<file path="config.mk">
export PLATFORM = asap7
export DESIGN_NAME = axi_block_read_master
export DESIGN_NICKNAME = d
export VERILOG_FILES = /design/src/rtl/axi_block_read_master.sv
export SDC_FILE = /design/constraint.sdc
export NUM_CORES = 1
export LEC_CHECK = 0
export BUFFER_PORTS_ARGS = -buffer_cell BUFx2_ASAP7_75t_R
export CELL_PAD_IN_SITES_DETAIL_PLACEMENT = 2
export CELL_PAD_IN_SITES_GLOBAL_PLACEMENT = 2
export CORE_ASPECT_RATIO = 0.75
export CORE_MARGIN = 2
export CORE_UTILIZATION = 36
export CORNER = BC
export CTS_CLUSTER_DIAMETER = 40
export DETAILED_ROUTE_END_ITERATION = 10
export HOLD_SLACK_MARGIN = 2.0
export PLACE_DENSITY = 0.86
export SKIP_LAST_GASP = 1
export SLEW_MARGIN = 5
export SYNTH_ARGS = -nofsm -noshare
export SYNTH_HDL_FRONTEND = slang
export SYNTH_SLANG_ARGS = --single-unit
</file>
<file path="constraint.sdc">
# times in ps, capacitances in fF
create_clock -name clk -period 270 [get_ports clk]
set_input_delay 40.5 -clock clk [delete_from_list [all_inputs] [get_ports clk]]
set_output_delay 40.5 -clock clk [all_outputs]
set_load 0.5 [all_outputs]
</file>
<file path="src/rtl/axi_block_read_master.sv">
// AXI4 read-burst master that refills one cache block. It issues a single INCR
// burst and assembles the returned beats into a flat block buffer.
module axi_block_read_master #(
  parameter int ADDR_WIDTH  = 64,
  parameter int DATA_WIDTH  = 32,
  parameter int BLOCK_WORDS = 16
) (
  input  logic                              clk,
  input  logic                              arstn,
  input  logic                              i_start_read,
  input  logic [ADDR_WIDTH-1:0]             i_addr,
  output logic                              o_read_last,
  output logic                              o_read_error,
  output logic                              o_busy,
  output logic [DATA_WIDTH*BLOCK_WORDS-1:0] o_data_block,
  output logic [ADDR_WIDTH-1:0]             o_araddr,
  output logic [7:0]                        o_arlen,
  output logic [2:0]                        o_arsize,
  output logic [1:0]                        o_arburst,
  output logic                              o_arvalid,
  input  logic                              i_arready,
  input  logic [DATA_WIDTH-1:0]             i_rdata,
  input  logic [1:0]                        i_rresp,
  input  logic                              i_rlast,
  input  logic                              i_rvalid,
  output logic                              o_rready
);

  localparam int OFFSET_BITS = $clog2(BLOCK_WORDS * DATA_WIDTH / 8);
  localparam int CNT_W       = $clog2(BLOCK_WORDS);
  localparam logic [CNT_W-1:0] LAST_BEAT = CNT_W'(BLOCK_WORDS - 1);

  typedef enum logic [1:0] {IDLE, ADDR, DATA, DONE} state_t;

  state_t           state;
  logic [CNT_W-1:0] beat_cnt;
  logic             at_last;

  assign o_arlen   = 8'(BLOCK_WORDS - 1);
  assign o_arsize  = 3'($clog2(DATA_WIDTH / 8));
  assign o_arburst = 2'b01;

  assign at_last = (beat_cnt == LAST_BEAT);

  // NOTE: sequential state uses non-blocking assignments only, so every flop
  // samples pre-edge values regardless of statement order.
  always_ff @(posedge clk or negedge arstn) begin
    if (!arstn) begin
      state        <= IDLE;
      beat_cnt     <= '0;
      o_araddr     <= '0;
      o_arvalid    <= 1'b0;
      o_rready     <= 1'b0;
      o_read_last  <= 1'b0;
      o_read_error <= 1'b0;
      o_busy       <= 1'b0;
      // NOTE: the block buffer lives in flops rather than a RAM macro, so it
      // can be reset and o_data_block is never X after reset.
      o_data_block <= '0;
    end else begin
      case (state)
        IDLE: begin
          if (i_start_read) begin
            o_araddr     <= {i_addr[ADDR_WIDTH-1:OFFSET_BITS], {OFFSET_BITS{1'b0}}};
            beat_cnt     <= '0;
            o_read_error <= 1'b0;
            o_arvalid    <= 1'b1;
            o_busy       <= 1'b1;
            state        <= ADDR;
          end
        end
        ADDR: begin
          // arvalid is raised unconditionally on entry; only its drop waits on arready.
          if (o_arvalid && i_arready) begin
            o_arvalid <= 1'b0;
            o_rready  <= 1'b1;
            state     <= DATA;
          end
        end
        DATA: begin
          if (i_rvalid && o_rready) begin
            o_data_block[int'(beat_cnt) * DATA_WIDTH +: DATA_WIDTH] <= i_rdata;
            beat_cnt <= beat_cnt + CNT_W'(1);
            // Slave error, or rlast disagreeing with our own beat count.
            if ((i_rresp != 2'b00) || (i_rlast != at_last)) begin
              o_read_error <= 1'b1;
            end
            if (i_rlast || at_last) begin
              o_rready    <= 1'b0;
              o_read_last <= 1'b1;
              state       <= DONE;
            end
          end
        end
        DONE: begin
          o_read_last <= 1'b0;
          o_busy      <= 1'b0;
          state       <= IDLE;
        end
        default: state <= IDLE;
      endcase
    end
  end

endmodule

</file>
==> out/metrics.cfg, run 1 <==
[status]
status = complete, no violations

[logic_synthesis]
synth.distinct_cells = 34
synthCells = 2631
yosys_register_bits = 581
avgSynthCellArea_um2 = 0.144
yosys_warnings = 1
syn_area_um2 = 379
seq_area_frac_synth_pct = 58.1

[place]
dp_hpwl_um = 10300
numPortBuffers = 672
globalplace.congestion = 0.559
placed_area_um2 = 453
placedCellCount = 4033
place_ws_ps = 28.9

[drt]
wl_per_cell_um = 3.71
vias_per_cell = 7.61
drcViolationCount = 0
dr.pass1.iters = 4
vias = 33000
wl_um = 16100
drtIter0Drc = 806
antenna_left = 0

[global_routing]
grt_pass1_wl_um = 22000
grt_use_total_pct = 13.9
grt-ovfl-total = 0
first_global_vias = 29300
grt_max_degree = 62

[timing]
final.setup.tns_ps = 0
worst_pin_slew_ps = 200
hold_viol_final = 0
grt_setup_unrepaired = no
finalCritPeriodShare_pct = 97.0
whs_ps = 6.28
period_needed_ps = 262
setup_viol = 0
clock_skew_ps = 11.1
relSlewSlack_pct = 37.6
fmax_ghz = 3.82
final_max_slew_viol_count = 0
layout_setup_ws_ps = 8.06

[power_and_ir_drop]
power_density_nw_per_um2 = 17900
power.total_mw = 8.68
p_leak_nw = 252
ir_drop_uv = 7360

[die]
coreArea_um2 = 1040
dieArea_um2 = 1330
std_cell_rows = 103
die_w_um = 41.5
ios = 698
fp.dieH_um = 32.1
start_util_pct = 36.5

[worst_setup_path]
crit_slowest_cell = DFFASRHQNx1
critPathKind = reg2reg
arrival_ps = 322
r2r.worst_path.cells = 5
slowest_delay_ps = 61
crit_path_cell_trace = OR2x2 -> OR4x2 -> NOR2x2 -> BUFx3 -> OA21x2
start_kind = flop
required_ps = 330
worst_setup_path_end_kind = flop
critPathMaxFanout = 14

[clocking]
clk_latency_ps = 83
cts_tree = done
clk_pin_slew_ps = 16
clock_sinks = 581
cts_setup_buffers = 0
clk_path_buf_depth = 3
cts-root-buf = BUFx8
cts_buffers = 31
htreeDepth = 1

[hold_path]
min_path_cells = 3
hp-class = in2reg

[cells_and_area]
fin_cells = 4340
antennaDiodeCount = 0
final_core_util_pct = 46.7
nets = 4163
drive_gt1_share_pct = 34.0
final_area_um2 = 485
area_delta_synth_final_pct = 28.0

[job]
maxCapViolations = 0

==> final timing paths <==
kind                                    from                end  slack (ps)
min                               i_rdata[4]    o_data_block[4]           6
max reg2reg                         state[1]  o_data_block[462]           8
max in group asynchronous              arstn  o_data_block[146]         179
max                                 state[1]  o_data_block[462]           8
min reg2reg                o_data_block[417]  o_data_block[417]          38
min in group asynchronous              arstn       o_araddr[47]          13
==> area by class of cell <==
type | count | area (um^2)
Fill cell | 6844 | 554
Sequential cell | 581 | 220
Multi-Input combinational cell | 1240 | 114
Timing Repair Buffer | 1018 | 77.2
Tie cell | 600 | 26.2
Inverter | 587 | 25.7
Clock buffer | 45 | 12.1
Tap cell | 258 | 7.52
Clock inverter | 11 | 1.40
==> cells in the final DEF (no fill, tap or decap), types with 2 or more instances in the layout <==
cell and instances:
OR3x1 61, OA211x2 2, AO21x2 23, OA21x2 179
OR4x2 2, OR2x2 4, BUFx6f 25, OR4x1 3
BUFx12 8, BUFx3 70, BUFx16f 28, NAND2x1 44
CKINVDCx6p67 2, INVx3 6, NOR2x1 73, INVx4 3
OR5x1 16, TIELOx1 13, AND3x1 227, INVx1 586
AND5x2 2, OAI21x1 7, NOR2x2 3, DFFASRHQNx1 581
BUFx8 7, TIEHIx1 587, BUFx2 925, AND4x1 13
AO21x1 450, AOI21x1 32, AND2x2 90, AND4x2 2
==> worst max-delay path: cells and delay by family, from the launching register on <==
kind                   cells  cell delay [ps]
buffers and inverters      1               29
and+or+nand+nor            3              116
DFF                        1               61
AOI/OAI and AO/OA          1               18
==> cells by family after synthesis <==
group                  Yosys count  synth area share (%)
buffers and inverters          808                  11.7
AND/OR/NAND/NOR                545                  12.9
flip-flops                     581                  58.1
other                            2                0.0231
XOR/XNOR                         1                0.0423
AO/OA/AOI/OAI                  694                  17.1
==> flip-flops by register name (all words and copies together), names as in the netlist <==
signal and cells:
beat_cnt 4, o_araddr 58, o_arvalid 1, o_busy 1
o_data_block 512, o_read_error 1, o_read_last 1, o_rready 1
state 2
==> cells in the mapped netlist (all sizes together) <==
library cell | instances | area, um^2
INV | 587 | 25.7
DFFASRHQN | 581 | 220
AO21 | 473 | 41.7
AND3 | 227 | 19.9
BUF | 221 | 18.8
OA21 | 179 | 18.3
AND2 | 91 | 8.02
NOR2 | 76 | 6.82
OR3 | 62 | 5.44
NAND2 | 44 | 3.85
AOI21 | 32 | 3.73
OR5 | 17 | 1.98
AND4 | 15 | 1.55
OAI21 | 7 | 0.816
OR4 | 5 | 0.525
OR2 | 4 | 0.350
AND5 | 2 | 0.233
OA211 | 2 | 0.233
AOI211 | 1 | 0.175
NAND3 | 1 | 0.160
NOR3 | 1 | 0.160
TIEHI | 1 | 0.0437
TIELO | 1 | 0.0437
XNOR2 | 1 | 0.160
==> metal layers <==
layer | share of wire (%) | routed length (um) | GRT usage [%] | vias up
M1 | - | - | - | 10400
M2 | 32 | 5130 | 28.4 | 19200
M3 | 51 | 8250 | 30.3 | 2766
M4 | 11 | 1820 | 4.64 | 605
M5 | 5.6 | 903 | 4.15 | 6
M6 | 0 | 0 | 0 | 0
M7 | 0 | 0 | 0 | -
==> power breakdown <==
group	leakage [nW]	internal (mW)	switching, mW
logic	177	1.23	1.58
clock network	12.7	1.30	1.23
registers	62.3	3.03	0.308
==> repair_timing <==
item                                   CTS  global route
resized for setup                        0             0
endpoints found under the hold margin  330             4
hold buffers                           247             4
Note: power is estimated with default switching activity, not from simulation.
==> inputs of run 2 (changes only) <==
Settings changed: PLACE_DENSITY 0.86 to not set, PLACE_DENSITY_LB_ADDON set to 0.1.
==> run 2 against run 1 <==
  * Register-to-register slack about the same
  * Non-clock buffer count decreased by 5
  * Sequential share of layout area grew 0.090 points
  * Worst setup slack gained 0.16 ps
  * First-iteration DRC count is 15% lower
==> out/metrics.cfg, run 2 (synthesis gave the netlist of run 1 again) <==
[timing]
clock_skew_ps = 6.56
relSlewSlack_pct = 42.4
fmax_ghz = 3.82
hold_viol_final = 0
final_max_slew_viol_count = 0
setup_viol = 0
period_needed_ps = 262
grt_setup_unrepaired = no
worst_pin_slew_ps = 184
finalCritPeriodShare_pct = 97.0
final.setup.tns_ps = 0

[global_routing]
grt_pass1_wl_um = 20900
first_global_vias = 29400
grt_use_total_pct = 13.0
grt-ovfl-total = 0
grt_max_degree = 61

[worst_setup_path]
required_ps = 342
rr_startpoint = state[1]
critPathKind = reg2reg
worst_setup_path_end_kind = flop
r2r_end = o_data_block[460]
r2r.worst_path.cells = 5
arrival_ps = 334
critPathMaxFanout = 49
start_kind = flop
regToRegSetupSlack_ps = 8

[power_and_ir_drop]
ir_drop_uv = 8710
p_leak_nw = 251
power_density_nw_per_um2 = 17600

[status]
status = complete, no violations

[cells_and_area]
nets = 4158
top_regs = o_data_block (512), o_araddr (58), beat_cnt (4)
seqCellArea_um2 = 220
multi_input_area_um2 = 114
regMostFlops = o_data_block
antennaDiodeCount = 0
fin_cells = 4334
final_cell_mix = BUFx2, TIEHIx1, INVx1
final_area_um2 = 484
drive_gt1_share_pct = 33.9
largest_reg_flops = 512
fillers = 6939
area_delta_synth_final_pct = 27.7
final_common_cell = BUFx2

[drt]
vias = 31500
wl_per_cell_um = 3.46
drtIter0Drc = 686
wl_um = 15000
vias_per_cell = 7.27
antenna_left = 0
drcViolationCount = 0
dr.pass1.iters = 4

[hold_path]
min_to = o_data_block[289]
hp-class = in2reg
holdCritStartpoint = i_rdata[1]
min_path_cells = 3

[clocking]
clk_pin_slew_ps = 14
cts_buffers = 31
cts_tree = done
clk_latency_ps = 79
clk_path_buf_depth = 3
htreeDepth = 1
clock_sinks = 581
cts-root-buf = BUFx8
cts_resized = 0

[place]
dp_hpwl_um = 10200
placedCellCount = 4015
placed_area_um2 = 451
globalplace.congestion = 0.579
numPortBuffers = 672

[die]
dieArea_um2 = 1330
die_w_um = 41.5
std_cell_rows = 103
start_util_pct = 36.5
coreArea_um2 = 1040
fp.dieH_um = 32.1
ios = 698

[job]
maxCapViolations = 0

## run 2: final cells by class
type / instances / share of cell area [%]
clock inverter: 8 / 0.238
inverter: 587 / 5.31
tap: 258 / 1.55
clock buffer: 47 / 2.46
tie: 600 / 5.42
sequential: 581 / 45.5
multi-input combinational: 1240 / 23.7
timing repair buffer: 1013 / 15.8
## run 2: stage by stage
stage / utilization, % / power, mW / worst slack [ps] / hold WS (ps)
global route: 46.6 / 8.79 / 6.79 / 2.27
CTS: 46.5 / 8.48 / 10.2 / 2.07
finish: 46.6 / 8.51 / 8.22 / 6.56
detailed placement: 43.4 / 5.93 / 11.5 / 38.3
floorplan: - / 4.88 / 72.4 / 23.6
global placement: 43.4 / 5.89 / 14.2 / 38.1
## run 2: routing by layer
layer	routed length (um)	vias up	GRT usage [%]	part of all wire (%)
M7	0	-	0	0
M6	0	0	0	0
M5	761	2	3.51	5.1
M4	1440	538	3.90	9.6
M3	7790	2155	29.0	52
M2	5010	18400	26.6	33
M1	-	10400	-	-
## run 2: worst max-delay path by stage
stage / startpoint / to / depth (start not counted)
floorplan: state[1] / o_data_block[216] / 6
global placement: beat_cnt[0] / o_data_block[148] / 6
detailed placement: beat_cnt[0] / o_data_block[149] / 6
CTS: beat_cnt[0] / o_data_block[140] / 6
global route: state[1] / o_data_block[453] / 5
finish: state[1] / o_data_block[460] / 5
## run 2: report_power, final
part	total, mW	internal [mW]	switching, mW
clock network	2.45	1.26	1.18
registers	3.33	3.04	0.289
logic	2.74	1.24	1.51
## run 2: repair_timing
item / 4_1_cts / 5_1_grt
setup endpoints to repair: 0 / 2
setup buffers: 0 / 3
hold endpoints to repair: 338 / 2
hold buffers: 259 / 2
## run 2: critical path, cell delays in order, from the launching register on
cell and delay (ps):
DFFASRHQNx1 57, OR2x2 29, OR4x2 46, BUFx3 43
OR3x1 37, OA21x2 14
==> inputs of run 3 (changes only) <==
Settings changed: MAX_ROUTING_LAYER set to M5, PLACE_DENSITY_LB_ADDON 0.1 to 0.05.
==> run 3 against run 2 <==
  * Cell count about the same
  * Critical endpoint is now o_data_block[468]
  * Sequential power about the same
  * Clock power down 2%
  * Wire length down 0.80%
  * Critical path depth down 1
  * Worst setup slack worse by 2.5 ps
  * Clock-buffer cell count down 2
  * Utilization down 0.11 points
  * Maximum frequency down 0.94%
  * Total power down 0.74%
  * Register-to-register slack worse by 2 ps
==> out/metrics.cfg, run 3 (synthesis gave the netlist of run 1 again) <==
[clocking]
cts_buffers = 31
cts-root-buf = BUFx8
htreeDepth = 1
cts_setup_buffers = 0
clk_latency_ps = 81
clk_path_buf_depth = 3
cts_resized = 0
cts_tree = done
ctsHoldBuffers = 256
clock_sinks = 581
clk_pin_slew_ps = 21

[drt]
vias = 31500
drcViolationCount = 0
vias_per_cell = 7.27
drtIter0Drc = 801
dr.pass1.iters = 4
wl_um = 14900
antenna_left = 0
wl_per_cell_um = 3.44

[timing]
final.setup.tns_ps = 0
period_needed_ps = 264
clock_skew_ps = 9.88
grt_setup_unrepaired = no
fmax_ghz = 3.78
hold_viol_final = 0
relSlewSlack_pct = 53.2
worst_pin_slew_ps = 150
finalCritPeriodShare_pct = 97.9
setup_viol = 0
final_max_slew_viol_count = 0

[worst_setup_path]
arrival_ps = 324
worst_setup_path_end_kind = flop
required_ps = 330
start_kind = flop
critPathMaxFanout = 32
critPathKind = reg2reg

[die]
coreArea_um2 = 1040
std_cell_rows = 103
die_w_um = 41.5
fp.dieH_um = 32.1
ios = 698
start_util_pct = 36.5
dieArea_um2 = 1330

[cells_and_area]
antennaDiodeCount = 0
nets = 4157
top_regs = o_data_block (512), o_araddr (58), beat_cnt (4)
final_common_cell = BUFx2
drive_gt1_share_pct = 33.8
regMostFlops = o_data_block
largest_reg_flops = 512
area_delta_synth_final_pct = 27.4
fillers = 6991
final_area_um2 = 483
final_cell_mix = BUFx2, TIEHIx1, INVx1

[global_routing]
grt_pass1_wl_um = 20700
first_global_vias = 28900
grt-ovfl-total = 0
grt_use_total_pct = 16.8
grt_max_degree = 67

[place]
globalplace.congestion = 0.633
placed_area_um2 = 452
dp_hpwl_um = 10200
numPortBuffers = 672

[power_and_ir_drop]
power.total_mw = 8.45
power_density_nw_per_um2 = 17500
ir_drop_uv = 7670
p_leak_nw = 250

[hold_path]
hp-class = in2reg

[status]
status = complete, no violations

[job]
maxCapViolations = 0

run 3: cell count changes in the layout (fill, tap and decap cells not counted), sizes merged:
cell     delta
BUF         -3
INV         +2
CKINVDC     -2
run 3: per-stage QoR:
step	util (%)	setup WS [ps]	std cells	hold slack [ps]
after floorplan	-	72.4	3229	23.6
after global placement	43.5	25.0	4019	38.2
after detailed placement	43.5	19.9	4019	38.3
after CTS	46.4	13.4	4328	2.11
after global routing	46.5	0.729	4331	2.71
final	46.5	5.75	4331	7.98
run 3: worst paths after layout:
path                                   start                 to  slack [ps]  cells after the start
setup / recovery                    state[1]  o_data_block[468]           6                      4
hold / removal                  i_start_read          o_arvalid           8                      4
setup reg to reg                    state[1]  o_data_block[468]           6                      4
hold reg to reg            o_data_block[417]  o_data_block[417]          38                      1
max in group asynchronous              arstn  o_data_block[428]         151                      5
min in group asynchronous              arstn  o_data_block[171]          15                      4
run 3: final cells by class:
| class | count | area, um^2 | share of cell area (%) |
|---|---|---|---|
| Multi-Input combinational cell | 1240 | 114 | 23.7 |
| Clock inverter | 8 | 0.627 | 0.130 |
| Sequential cell | 581 | 220 | 45.6 |
| Tap cell | 258 | 7.52 | 1.56 |
| Timing Repair Buffer | 1012 | 76.3 | 15.8 |
| Inverter | 587 | 25.7 | 5.32 |
| Tie cell | 600 | 26.2 | 5.44 |
| Clock buffer | 45 | 11.7 | 2.42 |
run 3: critical path, stage by stage (launching register included):
cell	delay [ps]
DFFASRHQNx1	58
OR2x2	29
OR4x2	57
NOR2x2	51
OA21x2	30
run 3: per-layer routing:
layer / wire length, um / global-route usage [%]
M7: 0 / -
M6: 0 / -
M5: 749 / 3.29
M4: 1470 / 4.35
M3: 7630 / 28.5
M2: 5040 / 26.5
run 3: report_power, final:
part / internal [mW] / total [mW] / switching (mW) / leakage, nW
Clock: 1.23 / 2.39 / 1.16 / 11.9
Combinational: 1.23 / 2.73 / 1.50 / 175
Sequential: 3.04 / 3.33 / 0.291 / 62.3
Total: 5.50 / 8.45 / 2.96 / 250
